<file path="config.mk">
export PLATFORM = asap7
export DESIGN_NAME = dev_bus_ctrl
export DESIGN_NICKNAME = d
export VERILOG_FILES = /design/src/rtl/dev_bus_ctrl.sv
export SDC_FILE = /design/constraint.sdc
export NUM_CORES = 1
export LEC_CHECK = 0
export ABC_AREA = 1
export BUFFER_PORTS_ARGS = -buffer_cell BUFx2_ASAP7_75t_R
export CAP_MARGIN = 20
export CELL_PAD_IN_SITES_DETAIL_PLACEMENT = 1
export CELL_PAD_IN_SITES_GLOBAL_PLACEMENT = 1
export CORE_AREA = 1 1 18.6 14.4
export CORNER = BC
export DETAILED_ROUTE_END_ITERATION = 8
export DIE_AREA = 0 0 19.6 15.4
export PLACE_DENSITY = 0.82
export SLEW_MARGIN = 20
export SYNTH_ARGS = -nofsm -noshare
export SYNTH_HDL_FRONTEND = slang
export SYNTH_SLANG_ARGS = --single-unit
</file>
<file path="constraint.sdc">
# times in ps, capacitances in fF
create_clock -name clk -period 290 [get_ports clk]
set_input_delay 14.5 -clock clk [delete_from_list [all_inputs] [get_ports clk]]
set_output_delay 14.5 -clock clk [all_outputs]
set_load 5 [all_outputs]
</file>
<file path="src/rtl/dev_bus_ctrl.sv">
// rtl/dev_bus_ctrl.sv - CPU-to-peripheral bus controller with wait states and masked interrupt arbiter
// Optional bus-error capture: define DEV_BUSERR_EN.
module dev_bus_ctrl #(
  parameter logic [31:0] BASE_ADDR   = 32'h0000_7F00,
  parameter int          WAIT_CYCLES = 1,
  parameter int          NUM_DEV     = 4
) (
  input  logic        clk,
  input  logic        reset,
  input  logic        cpu_req,
  input  logic        cpu_we,
  input  logic [31:0] cpu_addr,
  input  logic [31:0] cpu_wdata,
  output logic [31:0] cpu_rdata,
  output logic        cpu_ready,
  output logic [3:0]  dev_sel,
  output logic [1:0]  dev_add,
  output logic        dev_we,
  output logic [31:0] dev_wdata,
  input  logic [31:0] dev_rdata0,
  input  logic [31:0] dev_rdata1,
  input  logic [31:0] dev_rdata2,
  input  logic [31:0] dev_rdata3,
  input  logic [3:0]  dev_irq,
  output logic        irq_out,
  output logic [1:0]  irq_id
);

  typedef enum logic [1:0] {IDLE, ACCESS, DONE} state_t;

  localparam logic [31:0] MASK_ADDR = BASE_ADDR + 32'h40;
  localparam logic [31:0] STAT_ADDR = BASE_ADDR + 32'h44;
  localparam logic [3:0]  DEV_VALID = 4'((1 << NUM_DEV) - 1);
  localparam logic [3:0]  WAIT_INIT = 4'(WAIT_CYCLES);

  state_t      state, state_nx;
  logic [3:0]  cnt;
  logic [31:0] lat_addr;
  logic        lat_we;
  logic [3:0]  irq_mask;
  logic [3:0]  irq_raw;
  logic [3:0]  pend;
  logic [1:0]  dev_idx;
  logic        dev_hit, mask_hit, stat_hit, eaddr_hit;
  logic        last_cycle;
  logic [31:0] stat_word;
  logic [31:0] rd_mux;
  logic        err_flag;

  // Address decode on the latched request
  assign dev_idx    = lat_addr[5:4];
  assign dev_hit    = (lat_addr[31:6] == BASE_ADDR[31:6]) && DEV_VALID[dev_idx];
  assign mask_hit   = (lat_addr == MASK_ADDR);
  assign stat_hit   = (lat_addr == STAT_ADDR);
  assign last_cycle = (state == ACCESS) && (cnt == 4'd0);
  assign irq_raw    = dev_irq & DEV_VALID;
  assign pend       = irq_raw & irq_mask;
  assign stat_word  = {24'd0, err_flag, irq_out, irq_id, irq_raw};

`ifdef DEV_BUSERR_EN
  localparam logic [31:0] EADDR_ADDR = BASE_ADDR + 32'h48;
  logic [31:0] err_addr;
  logic        unmapped;
  assign eaddr_hit = (lat_addr == EADDR_ADDR);
  assign unmapped  = !(dev_hit || mask_hit || stat_hit || eaddr_hit);

  // Sticky error flag; address capture only while the flag is clear, read of IRQ_STAT clears it
  always_ff @(posedge clk or posedge reset) begin
    if (reset) begin
      err_flag <= 1'b0;
      err_addr <= 32'd0;
    end else if (last_cycle) begin
      if (unmapped) begin
        err_flag <= 1'b1;
        if (!err_flag) err_addr <= lat_addr;
      end else if (stat_hit && !lat_we) begin
        err_flag <= 1'b0;
      end
    end
  end
`else
  logic [31:0] err_addr;
  assign eaddr_hit = 1'b0;
  assign err_flag  = 1'b0;
  assign err_addr  = 32'd0;
`endif

  // Read data source for the completing access; unmapped reads return zero
  always_comb begin
    rd_mux = 32'd0;
    if (dev_hit) begin
      case (dev_idx)
        2'd0:    rd_mux = dev_rdata0;
        2'd1:    rd_mux = dev_rdata1;
        2'd2:    rd_mux = dev_rdata2;
        default: rd_mux = dev_rdata3;
      endcase
    end else if (mask_hit) begin
      rd_mux = {28'd0, irq_mask};
    end else if (stat_hit) begin
      rd_mux = stat_word;
    end else if (eaddr_hit) begin
      rd_mux = err_addr;
    end
  end

  // Next-state and strobe generation
  always_comb begin
    state_nx  = state;
    dev_sel   = 4'd0;
    dev_we    = 1'b0;
    cpu_ready = 1'b0;
    case (state)
      IDLE: begin
        if (cpu_req) state_nx = ACCESS;
      end
      ACCESS: begin
        if (dev_hit) dev_sel = 4'b0001 << dev_idx;
        if (cnt == 4'd0) begin
          dev_we   = lat_we && dev_hit;
          state_nx = DONE;
        end
      end
      DONE: begin
        cpu_ready = 1'b1;
        state_nx  = IDLE;
      end
      default: state_nx = IDLE;
    endcase
  end

  // State, request latches, wait counter, read data and mask register
  always_ff @(posedge clk or posedge reset) begin
    if (reset) begin
      state     <= IDLE;
      cnt       <= 4'd0;
      lat_addr  <= 32'd0;
      lat_we    <= 1'b0;
      dev_wdata <= 32'd0;
      dev_add   <= 2'd0;
      cpu_rdata <= 32'd0;
      irq_mask  <= 4'd0;
    end else begin
      state <= state_nx;
      if (state == IDLE && cpu_req) begin
        lat_addr  <= cpu_addr;
        lat_we    <= cpu_we;
        dev_wdata <= cpu_wdata;
        dev_add   <= cpu_addr[3:2];
        cnt       <= WAIT_INIT;
      end else if (state == ACCESS && cnt != 4'd0) begin
        cnt <= cnt - 4'd1;
      end
      if (last_cycle) begin
        if (!lat_we) cpu_rdata <= rd_mux;
        else if (mask_hit) irq_mask <= dev_wdata[3:0];
      end
    end
  end

  // Fixed-priority interrupt arbiter, device 0 highest; a bus error claims id 3
  always_ff @(posedge clk or posedge reset) begin
    if (reset) begin
      irq_out <= 1'b0;
      irq_id  <= 2'd0;
    end else begin
      irq_out <= (|pend) || err_flag;
      if (pend[0])      irq_id <= 2'd0;
      else if (pend[1]) irq_id <= 2'd1;
      else if (pend[2]) irq_id <= 2'd2;
      else if (pend[3] || err_flag) irq_id <= 2'd3;
      else              irq_id <= 2'd0;
    end
  end

endmodule

</file>
==> run metrics, run 1 <==
Final Max Slew Viols 0; M4 routed WL 462 um; cell count after synthesis 623; FF-to-FF setup slack 33 ps; Placer Congestion 0.6311; clk slew on worst S/H paths 25 ps; Final Cycle Share 95.40%; Layout area overhead 57.67%; reg2reg start lat_addr[4]; Hold WC Path Type input pin to register; cell repeated most along the worst path BUFx3; Initial Util 38.36%; min cycle time layout 276.7 ps; Setup crit end kind output pin; DRT M2 WL 1160 um; startpoint class of the critical path register; unrepaired setup endpoints after global routing no; clock buffer count from CTS 9; IO Pins 275; Worst Hold Launch dev_irq[1]; Final Core Density 60.48%; worst reg-to-reg path cell count 8; critical path arrival 262 ps; Setup Viol. Count Final 0; Max H-tree Level 3; via count 8,943; IO Port Bufs 274; Hold Path End cpu_rdata[1]; CP peak stage delay 61 ps; routed length on M3 1608 um; Hold Vio Cnt, Final 0; M4 Usage GRT 6.017%; CP Cell Sequence BUFx3, NOR2x1, BUFx3, AND2x2, BUFx2; commonest non-fill, non-tap cell in the layout BUFx2; M2 GRT Util 27.01%; final WL 3351 um; row cnt 49; Slowest cell on crit path DFFASRHQNx1; Starting DRT DRC Count 204; PD cells 25,020 nW/um^2; Final #Nets 1,502; CP Class register to output pin; Psw 1.588 mW; DRT Pass-1 Iters 4; vias in the first global route 8,276; crit-path leading delay family buffers and inverters; P_int 1.925 mW; maximum net fanout on the critical path 17; max_cap viols 0; vias per cell 6.365; layout cell share with drive strength beyond 1 50.88%; hpwl dp 1998 um; f_max 3615 MHz; Setup Skew 6.490 ps; first-pass GRT wire length 4638 um; max_slew headroom 41.94%; die width 19.60 um; Least-Margin Pin Slew 185.8 ps; DR WL/cell 2.385 um; CTS tree built; mean area per synthesized cell 0.1430 um^2; antenna diode count 0; setup TNS 0 ps; M3 Use GR 23.89%; clock network fraction of design power 9.2%; combinational share of power 60.5%; worst hold slack 2.656 ps; Synth Cell Area 89.07 um^2; total number of yosys warnings 1; WHS Path Cells 6; CP bufs+invs 3; clock tree buffer depth 2; Leak 68.05 nW; Clk Latency, worst-skew pair 54 ps; Worst R2R End cpu_rdata[16]; register share of total power 30.3%; #FFs+latches synth 110; commonest non-fill, non-tap cells in the layout BUFx2 (574), DFFASRHQNx1 (110), TIEHIx1 (110); die height 15.40 um; die area 301.8 um^2; Residual DRC 0; Net Sw Frac 45.20%; residual overflow from global routing 0; pin count of the biggest net entering global routing 82; GR Util All Layers 12.21%; Crit path required time 276 ps; Clock Sinks 110; status completed; GRT busiest layer M2; clk root buf BUFx4; distinct cell type count after synthesis 30; DRT antenna net count 0; Core Area 232.2 um^2; register area share after synthesis 46.82%; Worst IR Drop VDD 5.728 mV
## kinds of logic (layout without fill, tap and decap cells)
logic type	after synthesis	count (layout)	share of synthesized area (%)
buf+inv	131	706	7.939
flops	110	110	46.82
simple gates	208	208	22.29
other cells	1	110	0.04911
compound gates	173	173	22.90
## cell usage after synthesis (all sizes together)
library cell | instances | share of area (%)
AO221 | 1 | 0.16
DFFASRHQN | 110 | 47
OR4 | 6 | 0.69
OR5 | 1 | 0.13
AOI21 | 3 | 0.39
AO32 | 1 | 0.13
OA21 | 3 | 0.34
NAND2 | 31 | 3.6
AND3 | 27 | 2.7
AND2 | 26 | 2.6
BUF | 36 | 3.2
OR3 | 7 | 0.69
OAI22 | 25 | 4.1
AO21 | 76 | 7.5
AND4 | 3 | 0.34
OR2 | 5 | 0.49
INV | 95 | 4.7
TIEHI | 1 | 0.049
NAND3 | 5 | 1.0
AO22 | 34 | 5.0
NOR3 | 1 | 0.18
AOI221 | 14 | 3.2
NOR2 | 96 | 9.9
OAI21 | 16 | 2.1
## metrics by stage
step | cells | setup slack [ps] | total power, mW | cell area, um^2
floorplan | 732 | 72.48 | 2.395 | 93.84
global placement | 1083 | 67.13 | 2.726 | 115.5
detailed placement | 1083 | 64.40 | 2.744 | 115.5
CTS | 1322 | 3.303 | 3.350 | 134.3
global route | 1405 | 4.513 | 3.616 | 140.4
finish | 1405 | 13.35 | 3.513 | 140.4
## tightest hold or removal path, cell delays in order
cell	delay (ps)
BUFx2	11
BUFx2	14
INVx1	7
OAI21x1	6
NOR2x1	7
OAI21x1	7
## timing repair
action                                  CTS  global route
resized for setup                         0             0
endpoints found under the hold margin   201            75
hold buffers                            223            77
endpoints found under the setup margin    0             4
setup buffers                             0             6
## state kept, by name, indices dropped and copies added (netlist names)
name,flops
irq_id,2
state,2
lat_addr,31
irq_out,1
dev_add,1
lat_we,1
irq_mask,4
cnt,4
cpu_rdata,32
dev_wdata,32
## layout make-up
type | instances | area (um^2)
tap | 98 | 2.858
fill | 1898 | 91.75
timing repair buffer | 595 | 43.92
clock inverter | 7 | 1.618
sequential | 110 | 41.70
tie | 110 | 4.811
clock buffer | 9 | 0.9185
inverter | 95 | 4.243
multi-input combinational | 381 | 40.37
## power groups by stage
stage               sequential [mW]  clock, mW  combinational [mW]
global placement               1.06          0                1.67
detailed placement             1.06          0                1.68
CTS                            1.05      0.327                1.97
finish                         1.06      0.323                2.13
global route                   1.08      0.341                2.20
floorplan                      1.03          0                1.36
## metal layers
metal  up-vias  share of wire (%)
M4         106                 14
M5           0                3.6
M6           0                  0
M1        3312                  -
M3         741                 48
M7           -                  0
M2        4784                 35
## worst max path at each step
stage          slack (ps)    startpoint            to  cells past startpoint
2_1_floorplan          72         reset        cnt[0]                      1
4_1_cts                 3  lat_addr[22]    dev_sel[2]                      8
3_5_place_dp           64  lat_addr[22]  cpu_rdata[8]                      8
6_report               13   lat_addr[4]    dev_sel[1]                      5
3_3_place_gp           67  lat_addr[19]  cpu_rdata[8]                      8
5_1_grt                 5   lat_addr[4]    dev_sel[1]                      5
(Power assumes the default switching activity.)
==> run 2: changes to the inputs <==
- BUFFER_PORTS_ARGS: -buffer_cell BUFx2_ASAP7_75t_R -> -buffer_cell BUFx4_ASAP7_75t_R
- PLACE_DENSITY: 0.82 -> default
- PLACE_DENSITY_LB_ADDON: default -> 0.12
==> run metrics, run 2 (same netlist as run 1, synthesis figures left out) <==
status completed; DRT Pass-1 Iters 4; clock network fraction of design power 9.6%; Final Max Slew Viols 0; combinational share of power 59.8%; Leak 74.91 nW; Slowest cell on crit path DFFASRHQNx1; placed cell area 123.4 um^2; commonest non-fill, non-tap cells in the layout BUFx4 (283), BUFx2 (253), DFFASRHQNx1 (110), TIEHIx1 (110), INVx1 (93); DR WL/cell 2.181 um; IO Port Bufs 274; max_cap viols 0; clk root buf BUFx4; die height 15.40 um; clock buffer count from CTS 9; Setup crit end kind output pin; Setup Skew 6.272 ps; CP Cell Sequence BUFx3, NOR2x1, BUFx3, AND2x2, BUFx4; Placer Congestion 0.5783; PD cells 23,870 nW/um^2; DRT antenna net count 0; min cycle time layout 271.8 ps; GR Util All Layers 11.68%; Hold Vio Cnt, Final 0; f_max 3679 MHz; worst hold slack 1.779 ps; hpwl dp 1933 um; layout cell share with drive strength beyond 1 49.09%; Setup Viol. Count Final 0; die area 301.8 um^2; via count 8,580; Hold WC Path Type input pin to register; pin count of the biggest net entering global routing 67; CTS tree built; max_slew headroom 59.61%; Clock Sinks 110; cell repeated most along the worst path BUFx3; CP Class register to output pin; clk slew on worst S/H paths 27 ps; Psw 1.499 mW; register share of total power 30.6%; Final Cycle Share 93.72%; maximum net fanout on the critical path 27; Regs by FF count cpu_rdata x32, dev_wdata x32, lat_addr x31; die width 19.60 um; Least-Margin Pin Slew 129.3 ps; Starting DRT DRC Count 204; vias in the first global route 8,285; clock tree buffer depth 2; Final #Nets 1,454; Worst IR Drop VDD 5.502 mV; antenna diode count 0; Crit path required time 276 ps; Core Area 232.2 um^2; Clk Latency, worst-skew pair 53 ps; critical path arrival 257 ps; Initial Util 38.36%; setup TNS 0 ps; unrepaired setup endpoints after global routing no; Max H-tree Level 3; post-route cell area 144.6 um^2; IO Pins 275; CP peak stage delay 72 ps; commonest non-fill, non-tap cell in the layout BUFx4; row cnt 49; vias per cell 6.323; startpoint class of the critical path register; residual overflow from global routing 0; CP bufs+invs 3; final WL 2959 um; Layout area overhead 62.30%; Residual DRC 0; first-pass GRT wire length 4487 um; crit-path leading delay family buffers and inverters; P_int 1.951 mW; Net Sw Frac 43.45%
## run 2: repair_timing
item | 4_1_cts | 5_1_grt
hold endpoints to repair | 101 | 24
resized for setup | 0 | 1
setup buffers | 0 | 6
setup endpoints to repair | 0 | 4
hold buffers | 221 | 32
## run 2: layer usage
metal / up-vias / global-route usage [%] / wire length, um
M1: 3216 / - / -
M2: 4631 / 26.82 / 1133
M3: 590 / 21.84 / 1332
M4: 141 / 5.309 / 364
M5: 2 / 3.693 / 128
M6: 0 / 0 / 0
M7: - / 0 / 0
## run 2: worst paths after layout
kind                                      end  slack, ps  depth (start not counted)           start
worst max-delay path               dev_sel[1]         18                          5     lat_addr[4]
worst min-delay path            cpu_rdata[18]          2                          5  dev_rdata0[18]
worst max register to register   cpu_rdata[7]         44                          7     lat_addr[4]
worst min register to register         cnt[1]         39                          1          cnt[1]
max in group asynchronous        cpu_rdata[7]        238                          5           reset
min in group asynchronous       cpu_rdata[12]          2                          5           reset
## run 2: power by group through the flow
stage	sequential, mW	combinational (mW)	clock (mW)
floorplan	1.03	1.36	0
global placement	1.06	1.78	0
detailed placement	1.06	1.79	0
CTS	1.05	2.02	0.336
global route	1.07	2.15	0.349
finish	1.06	2.06	0.330
## run 2: layout make-up
cell class                      count  area (um^2)
Clock buffer                       10        1.094
Clock inverter                      6        1.035
Fill cell                        1835        87.63
Inverter                           95        4.243
Multi-Input combinational cell    381        40.43
Sequential cell                   110        41.70
Tap cell                           98        2.858
Tie cell                          110        4.811
Timing Repair Buffer              547        48.39
## run 2: tightest hold or removal path, stage by stage
cell      delay [ps]
BUFx4             16
AOI221x1           8
BUFx2             13
OAI22x1            5
BUFx2             12
## run 2: through the flow
step / cells / setup WS, ps / util (%) / total power, mW
finish: 1357 / 18.21 / 62.26 / 3.451
global route: 1357 / 10.04 / 62.26 / 3.571
CTS: 1319 / 2.319 / 61.00 / 3.401
detailed placement: 1082 / 47.15 / 53.15 / 2.858
global placement: 1082 / 49.53 / 53.15 / 2.847
floorplan: 732 / 72.48 / - / 2.395
==> run 3: changes to the inputs <==
- CORE_AREA: 1 1 18.6 14.4 -> 1 1 16.3 16.5
- DIE_AREA: 0 0 19.6 15.4 -> 0 0 17.3 17.5
==> run metrics, run 3 (same netlist as run 1, synthesis figures left out) <==
Setup Skew 7.381 ps; startpoint class of the critical path register; Slowest cell on crit path DFFASRHQNx1; hpwl dp 1882 um; Core Area 234.4 um^2; M3 Use GR 22.00%; Hold WC Path Type input pin to register; layout cell share with drive strength beyond 1 49.57%; maximum net fanout on the critical path 7; unrepaired setup endpoints after global routing no; GR Util All Layers 11.23%; IO Pins 275; M2 GRT Util 25.29%; Final #Nets 1,467; Starting DRT DRC Count 141; DRT Pass-1 Iters 4; clk root buf BUFx4; Hold Vio Cnt, Final 0; final std cells w/o fill 1,385; min cycle time layout 269.3 ps; pin count of the biggest net entering global routing 60; max_cap viols 0; antenna diode count 0; DR WL/cell 2.077 um; Setup crit end kind output pin; residual overflow from global routing 0; placed insts 1,101; Final Max Slew Viols 0; row cnt 57; f_max 3714 MHz; vias in the first global route 8,375; die height 17.50 um; commonest non-fill, non-tap cell in the layout BUFx4; clk slew on worst S/H paths 33 ps; CTS tree built; Clock Sinks 110; Placer Congestion 0.5614; first-pass GRT wire length 4350 um; CP peak stage delay 59 ps; Layout fillers 1,871; CP Cell Sequence NAND2x2, NOR2x2, NAND2x2, NOR2x2, NAND3x2, NOR2x1, AND2x2, BUFx4; Layout area overhead 63.95%; Least-Margin Pin Slew 141.4 ps; GRT busiest layer M2; Final Cycle Share 92.85%; Clk Latency, worst-skew pair 54 ps; Residual DRC 0; die width 17.30 um; Setup Viol. Count Final 0; CP Class register to output pin; critical path arrival 255 ps; Max H-tree Level 3; IO Port Bufs 274; PD cells 24,110 nW/um^2; setup TNS 0 ps; die area 302.8 um^2; DRT antenna net count 0; max_slew headroom 55.80%; clock buffer count from CTS 9; Worst IR Drop VDD 6.408 mV; commonest non-fill, non-tap cells in the layout BUFx4 (283), BUFx2 (260), DFFASRHQNx1 (110), TIEHIx1 (110), INVx1 (93); vias per cell 6.136; Initial Util 38.01%; Regs by FF count cpu_rdata x32, dev_wdata x32, lat_addr x31; M4 Usage GRT 3.977%; Leak 75.52 nW; status completed; final WL 2876 um; Crit path required time 276 ps; clock tree buffer depth 2; via count 8,499
-- run 3: path summary, 6_finish.rpt --
path	start	to	slack, ps	cells past startpoint
min in group asynchronous	reset	cnt[3]	4	3
hold reg to reg	cnt[1]	cnt[1]	38	1
max in group asynchronous	reset	dev_wdata[10]	212	4
hold / removal	cpu_wdata[2]	dev_wdata[2]	2	4
setup / recovery	lat_addr[19]	dev_sel[2]	21	8
setup reg to reg	lat_addr[19]	cpu_rdata[18]	45	10
-- run 3: routing by layer --
metal	vias up	share of wire (%)	wire length [um]
M1	3242	-	-
M2	4530	38	1088
M3	577	46	1322
M4	150	11	309
M5	0	5.4	156
M6	0	0	0
M7	-	0	0
-- run 3: final cells by class --
cell class	count	area, um^2	area share [%]
tie	110	4.811	3.295
multi-input combinational	381	40.43	27.69
clock inverter	5	1.006	0.6889
inverter	95	4.243	2.905
timing repair buffer	560	49.37	33.81
clock buffer	10	1.152	0.7887
tap	114	3.324	2.276
sequential	110	41.70	28.55
-- run 3: worst max-delay path: cells and delay by family (launching register included) --
family	cells	cell delay, ps
AND/OR/NAND/NOR	7	115
flip-flops	1	59
buffers and inverters	1	21
-- run 3: where the power goes --
group	internal (mW)	leakage (nW)	total, mW	switching (mW)
Combinational	1.07	62.0	2.14	1.07
Clock	0.116	1.39	0.334	0.217
Sequential	0.827	12.1	1.05	0.224
-- run 3: metrics by stage --
| stage | utilization, % | total power [mW] | hold WS (ps) | setup WS, ps | cell area (um^2) |
|---|---|---|---|---|---|
| finish | 62.31 | 3.521 | 2.351 | 20.73 | 146.0 |
| global route | 62.31 | 3.642 | 0.1783 | 9.893 | 146.0 |
| CTS | 60.92 | 3.452 | -21.50 | 1.944 | 142.8 |
| detailed placement | 52.94 | 2.862 | 34.98 | 39.05 | 124.1 |
| global placement | 52.94 | 2.847 | 34.79 | 42.63 | 124.1 |
| floorplan | - | 2.395 | 17.42 | 72.48 | 93.84 |
-- run 3: timing repair --
item / 4_1_cts / 5_1_grt
hold endpoints to repair: 127 / 50
setup buffers: 0 / 9
pin swaps: 0 / 1
gates resized for setup: 1 / 0
setup endpoints to repair: 1 / 4
hold buffers: 226 / 34
